--- config.mk ---
export PLATFORM = ihp-sg13g2
export DESIGN_NAME = sipo_frame_rx
export DESIGN_NICKNAME = d
export VERILOG_FILES = /design/src/rtl/sipo_frame_rx.sv
export SDC_FILE = /design/constraint.sdc
export NUM_CORES = 1
export LEC_CHECK = 0
export BUFFER_PORTS_ARGS = -buffer_cell sg13g2_buf_2
export CELL_PAD_IN_SITES_DETAIL_PLACEMENT = 0
export CELL_PAD_IN_SITES_GLOBAL_PLACEMENT = 1
export CORE_AREA = 18 18 81 84
export CTS_CLUSTER_DIAMETER = 80
export DETAILED_ROUTE_END_ITERATION = 12
export DIE_AREA = 0 0 99 102
export HOLD_SLACK_MARGIN = 0.1
export PLACE_DENSITY = 0.66
export REMOVE_ABC_BUFFERS = 1
export SLEW_MARGIN = 5
export SYNTH_ARGS = -nofsm -noshare
export SYNTH_HDL_FRONTEND = slang
export SYNTH_SLANG_ARGS = --single-unit
export TNS_END_PERCENT = 50
--- constraint.sdc ---
create_clock -name clk -period 0.86 [get_ports clk]
set_input_delay 0.129 -clock clk [delete_from_list [all_inputs] [get_ports clk]]
set_output_delay 0.129 -clock clk [all_outputs]
set_load 0.01 [all_outputs]
--- src/rtl/sipo_frame_rx.sv ---
// sipo_frame_rx
// Serial-to-parallel frame receiver. It rebuilds WIDTH-bit words from a strobed
// serial stream that is aligned by a sync marker. Each finished word goes into a
// one-entry valid/ready output register. Sticky flags record dropped words and
// framing errors.
// Optional feature: define PARITY_CHECK_EN to expect one even-parity bit after
// every word. Without it, par_err is tied to 0.
// The datapath assumes WIDTH >= 2.

module sipo_frame_rx #(
    parameter int WIDTH     = 4,
    parameter bit LSB_FIRST = 1'b1
) (
    input  logic             clk,
    input  logic             areset,
    input  logic             ena,
    input  logic             sin,
    input  logic             sync,
    input  logic             clr,
    output logic [WIDTH-1:0] dout,
    output logic             dout_valid,
    input  logic             dout_ready,
    output logic             busy,
    output logic             overflow,
    output logic             frame_err,
    output logic             par_err
);

    localparam int CW = $clog2(WIDTH + 1);

`ifdef PARITY_CHECK_EN
    typedef enum logic [1:0] {IDLE, SHIFT, PAR} state_t;
`else
    typedef enum logic {IDLE, SHIFT} state_t;
`endif

    state_t           state;
    state_t           state_nxt;
    logic [WIDTH-1:0] sreg;
    logic [CW-1:0]    cnt;
    logic [WIDTH-1:0] shift_val;
    logic [WIDTH-1:0] restart_val;
    logic [WIDTH-1:0] done_word;
    logic             restart;
    logic             last_bit;
    logic             word_done;
    logic             load;
    logic             ovf_evt;
    logic             frm_evt;
`ifdef PARITY_CHECK_EN
    logic             par_ok;
    logic             par_fail;
`endif

    // Shift direction is chosen so that after WIDTH bits the first bit sits at dout[0] (LSB_FIRST) or dout[WIDTH-1]
    always_comb begin
        if (LSB_FIRST) begin
            shift_val   = {sin, sreg[WIDTH-1:1]};
            restart_val = {sin, {(WIDTH-1){1'b0}}};
        end else begin
            shift_val   = {sreg[WIDTH-2:0], sin};
            restart_val = {{(WIDTH-1){1'b0}}, sin};
        end
    end

    // Decode the receive events for this strobe: restart on sync, last data bit, word completion and errors
    always_comb begin
        restart   = ena & sync;
        frm_evt   = restart & (state != IDLE);
        last_bit  = (state == SHIFT) & ena & ~sync & (cnt == CW'(WIDTH - 1));
`ifdef PARITY_CHECK_EN
        par_ok    = ~^{sreg, sin};
        word_done = (state == PAR) & ena & ~sync & par_ok;
        par_fail  = (state == PAR) & ena & ~sync & ~par_ok;
        done_word = sreg;
`else
        word_done = last_bit;
        done_word = shift_val;
`endif
        load      = word_done & (~dout_valid | dout_ready);
        ovf_evt   = word_done & dout_valid & ~dout_ready;
    end

    // State register
    always_ff @(posedge clk or posedge areset) begin
        if (areset) begin
            state <= IDLE;
        end else begin
            state <= state_nxt;
        end
    end

    // Next-state logic: a sync strobe always restarts a word, and a plain strobe advances it
    always_comb begin
        state_nxt = state;
        case (state)
            IDLE: begin
                if (restart) state_nxt = SHIFT;
            end
            SHIFT: begin
                if (restart) begin
                    state_nxt = SHIFT;
                end else if (last_bit) begin
`ifdef PARITY_CHECK_EN
                    state_nxt = PAR;
`else
                    state_nxt = IDLE;
`endif
                end
            end
`ifdef PARITY_CHECK_EN
            PAR: begin
                if (restart) begin
                    state_nxt = SHIFT;
                end else if (ena) begin
                    state_nxt = IDLE;
                end
            end
`endif
            default: state_nxt = IDLE;
        endcase
    end

    // Output decode: busy while any part of a word is outstanding
    always_comb begin
        busy = (state != IDLE);
    end

    // Shift register and bit counter; a sync strobe discards any partial word and starts a new one
    always_ff @(posedge clk or posedge areset) begin
        if (areset) begin
            sreg <= '0;
            cnt  <= '0;
        end else if (restart) begin
            sreg <= restart_val;
            cnt  <= CW'(1);
        end else if (ena && state == SHIFT) begin
            sreg <= shift_val;
            if (last_bit) begin
`ifdef PARITY_CHECK_EN
                cnt <= CW'(WIDTH);
`else
                cnt <= '0;
`endif
            end else begin
                cnt <= cnt + CW'(1);
            end
`ifdef PARITY_CHECK_EN
        end else if (ena && state == PAR) begin
            cnt <= '0;
`endif
        end
    end

    // One-entry output register: load when empty or draining this edge, otherwise clear valid on acceptance
    always_ff @(posedge clk or posedge areset) begin
        if (areset) begin
            dout       <= '0;
            dout_valid <= 1'b0;
        end else if (load) begin
            dout       <= done_word;
            dout_valid <= 1'b1;
        end else if (dout_valid && dout_ready) begin
            dout_valid <= 1'b0;
        end
    end

    // Sticky error flags; an error event in the same cycle as clr wins
    always_ff @(posedge clk or posedge areset) begin
        if (areset) begin
            overflow  <= 1'b0;
            frame_err <= 1'b0;
        end else begin
            overflow  <= (overflow & ~clr) | ovf_evt;
            frame_err <= (frame_err & ~clr) | frm_evt;
        end
    end

`ifdef PARITY_CHECK_EN
    // Sticky parity error flag; a parity failure in the same cycle as clr wins
    always_ff @(posedge clk or posedge areset) begin
        if (areset) begin
            par_err <= 1'b0;
        end else begin
            par_err <= (par_err & ~clr) | par_fail;
        end
    end
`else
    assign par_err = 1'b0;
`endif

endmodule
Word level (Yosys, flattened, before mapping)
Cells that the tools add are included.

storage, ports and cells
  memories kept = 0
  register bits after elaboration = 15
  word-level logic and storage cells = 42
  latch bits = 0
  bits in writable memories = 0
  ROM bits = 0

operators by class
  multiplexer cells = 11
  $add $sub $neg = 1
  bitwise gates (word level) = 18
  magnitude comparators = 0
  reductions and logical operators = 4
  multipliers = 0
  div/mod/pow operators = 0
  equality and inequality tests = 1
  shift operators = 0

operators with widths
  kind                 number
  $and 1x1->1          10
  $mux 3               3
  $mux 4               2
  $mux 1               5
  $not 1->1            5
  $reduce_bool 2->1    2
  $add 3x1->3 const B  1
  $eq 3x2->1 const B   1
  $or 1x1->1           3
  $logic_and 1x1->1    2
  $pmux 1 s2           1

Longest topological paths before layout
  word-level depth = 6
  depth in mapped cells = 3
  depth with buffers taken out = 3

Worst setup path before layout
Ideal clock, no wire load.

  path type = register to register
  start point = register state (netlist: busy)
  end point = register dout[0]
  cell stages (with the launch flop) = 4
  buffers on the path = 0
  path slack = -45 ps
  period minus slack after synthesis = 905 ps
  arrival time = 783 ps
  setup time = 122 ps
  cells stage by stage = dfrbpq_1 -> nand3b_1 -> nor3_2 -> mux2_1

on the way
  cells in the longest elaborated chain, start to end = 4

ends and longest elaborated chain
  what                       line  text
  start, declared            37    state_t state;
  start signal, assigned     89    state <= state_nxt;
  $and 1x1->1 (3 in series)  70    last_bit = (state == SHIFT) & ena & ~sync & (cnt == CW'(WIDTH - 1));
  $and 1x1->1                80    load = word_done & (~dout_valid | dout_ready);
  end signal, assigned       161   dout <= done_word;
  end, declared              20    output logic [WIDTH-1:0] dout,

Every way passes these cells.
A chain may end at the register's enable or synchronous reset.

Worst setup path after layout
  start point = register state (netlist: busy)
  end point = register dout[3]

The elaborated chain is that of the path after synthesis.

==> impl_metrics.toml <==
[run_status]
status = "finished clean"

[yosys]
synth-seq-cells = 14
yosys-top-cells-area = "dfrbpq_1, mux2_1, o21ai_1"
postSynthCellCount = 54
ys_seq_area_frac = 0.634
synth_top_area_frac = 0.634
synth_top_area_cell = "dfrbpq_1"
ys_types = 16
avgSynthCellArea_um2 = 20.0
synth_area_um2 = 1080
ys_warn_count = 1

[cells_and_area]
drive_gt1_frac = 0.253
final_util = 0.325
final_cells = 79
synthToLayoutAreaGrowth_pct = 20.6
antenna_cells = 0
design_area_um2 = 1300
nNetsFinal = 88
fill_cells = 279

[sta]
maxSlewViolCount = 0
timing.final.crit_period_ns = 0.828
setup_slack_ns = 0.0320
rsz0062_at_grt = "true"
finClkSkew_ns = 0.000692
finalHoldViolCount = 0
timing.hold.ws_ns = 0.155
slew_headroom = 0.919
tightestPinTransition_ns = 0.203
clock.fmax_mhz = 1210
period_share = 0.963
drv_fanout = 0
setup_viol = 0

[power]
vdd_drop_max_v = 0.00460
cellLeakagePower_nw = 172
powerDensity_nw_per_um2 = 1350

[die]
die_w_um = 99
design.die.area_um2 = 10100
nWellTaps = 0
start_util = 0.270
core-area_um2 = 4010
die_y_um = 102
io_pins = 16
fp-row-count = 17

[detailed_routing]
final_antenna_net_count = 0
dr.first_iter.drc_count = 26
routed_via_density = 5.23
drtPass1Iterations = 4
vias = 413
routedWlPerCell_um = 21.6
totalWireLength_um = 1710
drc = 0

[global_routing]
first_global_vias = 461
grt_usage = 0.0261
grt_max_degree = 8
grt_overflow = 0
antenna_found_initial = 0
grt_pass1_wl_um = 2860

[clock_network]
numCtsBuffers = 3
cts-root-buf = "buf_2"
clk_transition_reported_paths_ns = 0.07
insertion_delay_ns = 0.17
cts_tree = "built"
cts.sinks = 14
post-cts-setup-buffers = 0
cts_buffer_depth = 2
h-tree-depth = 1

[setup_path]
worstSetupStartpoint = "busy$_DFF_PP0_"
worst_path_largest_cell_delay_ns = 0.21
worstSetupPathType = "reg -> reg"
worstSetupStartpointType = "register"
end_kind = "register"
r2r_start = "busy$_DFF_PP0_"
crit_slowest_cell = "dfrbpq_2"
arrival_ns = 0.89
cp.required_ns = 0.92
path_cells = "nand3b_1 > nor3_2 > mux2_1"
critPathMaxFanout = 4

[placement]
portBuffers = 14
pre_cts_ws_ns = -0.00155
dp_hpwl_um = 1480
dpl.cell_count = 75
place.gp.congestion = 0.441
placed_area_um2 = 1260

[job]
cap_violations = 0

[hold_path]
hp-start = "sin"
hp-class = "in -> reg"
## logic make-up (layout without fill, tap and decap cells)
group	Yosys count	in the layout	share of synthesized area
simple gates	16	16	0.146
flops	14	14	0.634
mux	5	5	0.0839
buf+inv	7	32	0.0369
other cells	1	1	0.00671
compound gates	11	11	0.0923
## what timing repair did
| item | 4_1_cts | 5_1_grt |
|---|---|---|
| hold endpoints to repair | 1 | 0 |
| resized for setup | 0 | 1 |
| hold buffers | 1 | 0 |
| setup endpoints to repair | 0 | 5 |
## final cells by class
| type | instances | area (um^2) | share of cell area |
|---|---|---|---|
| Sequential cell | 14 | 688 | 0.527 |
| Multi-Input combinational cell | 32 | 348 | 0.267 |
| Timing Repair Buffer | 23 | 201 | 0.154 |
| Inverter | 6 | 32.7 | 0.0250 |
| Clock buffer | 3 | 27.2 | 0.0209 |
| Tie cell | 1 | 7.26 | 0.00556 |
## worst max-delay path: cells and delay by family (launching register included)
kind | cells | cell delay (ns)
and+or+nand+nor | 2 | 0.32
muxes | 1 | 0.20
DFF | 1 | 0.21
## layout by cell type, fill, tap and decap left out, types with 2 or more instances in the layout
master and instances:
nand3b_1 2, a21oi_1 2, dfrbpq_1 13, nand2_1 3, inv_1 6, buf_1 8, mux2_1 5, nor2b_1 2
o21ai_1 9, nand2b_1 3, buf_2 17, nand3_1 2
## routing by layer
metal	share of wire	wire, um	global-route usage	up-vias
Metal5	0	0	0	-
Metal4	0	0	0	0
Metal3	0.46	778	0.0416	0
Metal2	0.54	929	0.0649	173
Metal1	-	-	-	240
## Yosys cell counts
cell type / n
buf_1: 1
nand3_1: 2
nand2b_1: 3
a21oi_1: 2
nand2_1: 3
nor2b_1: 2
o21ai_1: 9
nor3_2: 1
tielo: 1
inv_1: 6
dfrbpq_1: 14
or2_2: 1
nand4_1: 1
mux2_1: 5
nand3b_1: 2
and2_1: 1
## flip-flops by register name, summed over array words and instances (netlist names)
register    flops
sreg            3
dout            4
busy            1
overflow        1
dout_valid      1
cnt             3
frame_err       1
## report_power, final
part	internal, W	switching [W]
combinational	0.000200	0.000182
sequential	0.00113	0.0000613
clock	0.0000701	0.000115
total	0.00140	0.000359
## worst paths after layout
path | cells after the start | slack, ns | end
worst min register to register | 1 | 0.28 | cnt[2]$_DFFE_PP0P_
worst max register to register | 3 | 0.03 | dout[3]$_DFFE_PP0P_
worst min-delay path | 2 | 0.15 | dout[3]$_DFFE_PP0P_
worst max-delay path | 3 | 0.03 | dout[3]$_DFFE_PP0P_
min in group asynchronous | 3 | 0.38 | dout[1]$_DFFE_PP0P_
max in group asynchronous | 3 | 0.45 | cnt[2]$_DFFE_PP0P_
## stage by stage
stage          setup TNS, ns  power [W]
5_1_grt               -0.140    0.00186
6_report                   0    0.00176
4_1_cts                    0    0.00178
3_5_place_dp        -0.00155    0.00160
2_1_floorplan         -0.181    0.00140
3_3_place_gp               0    0.00159
No activity file was read; power rests on OpenSTA's default activity.
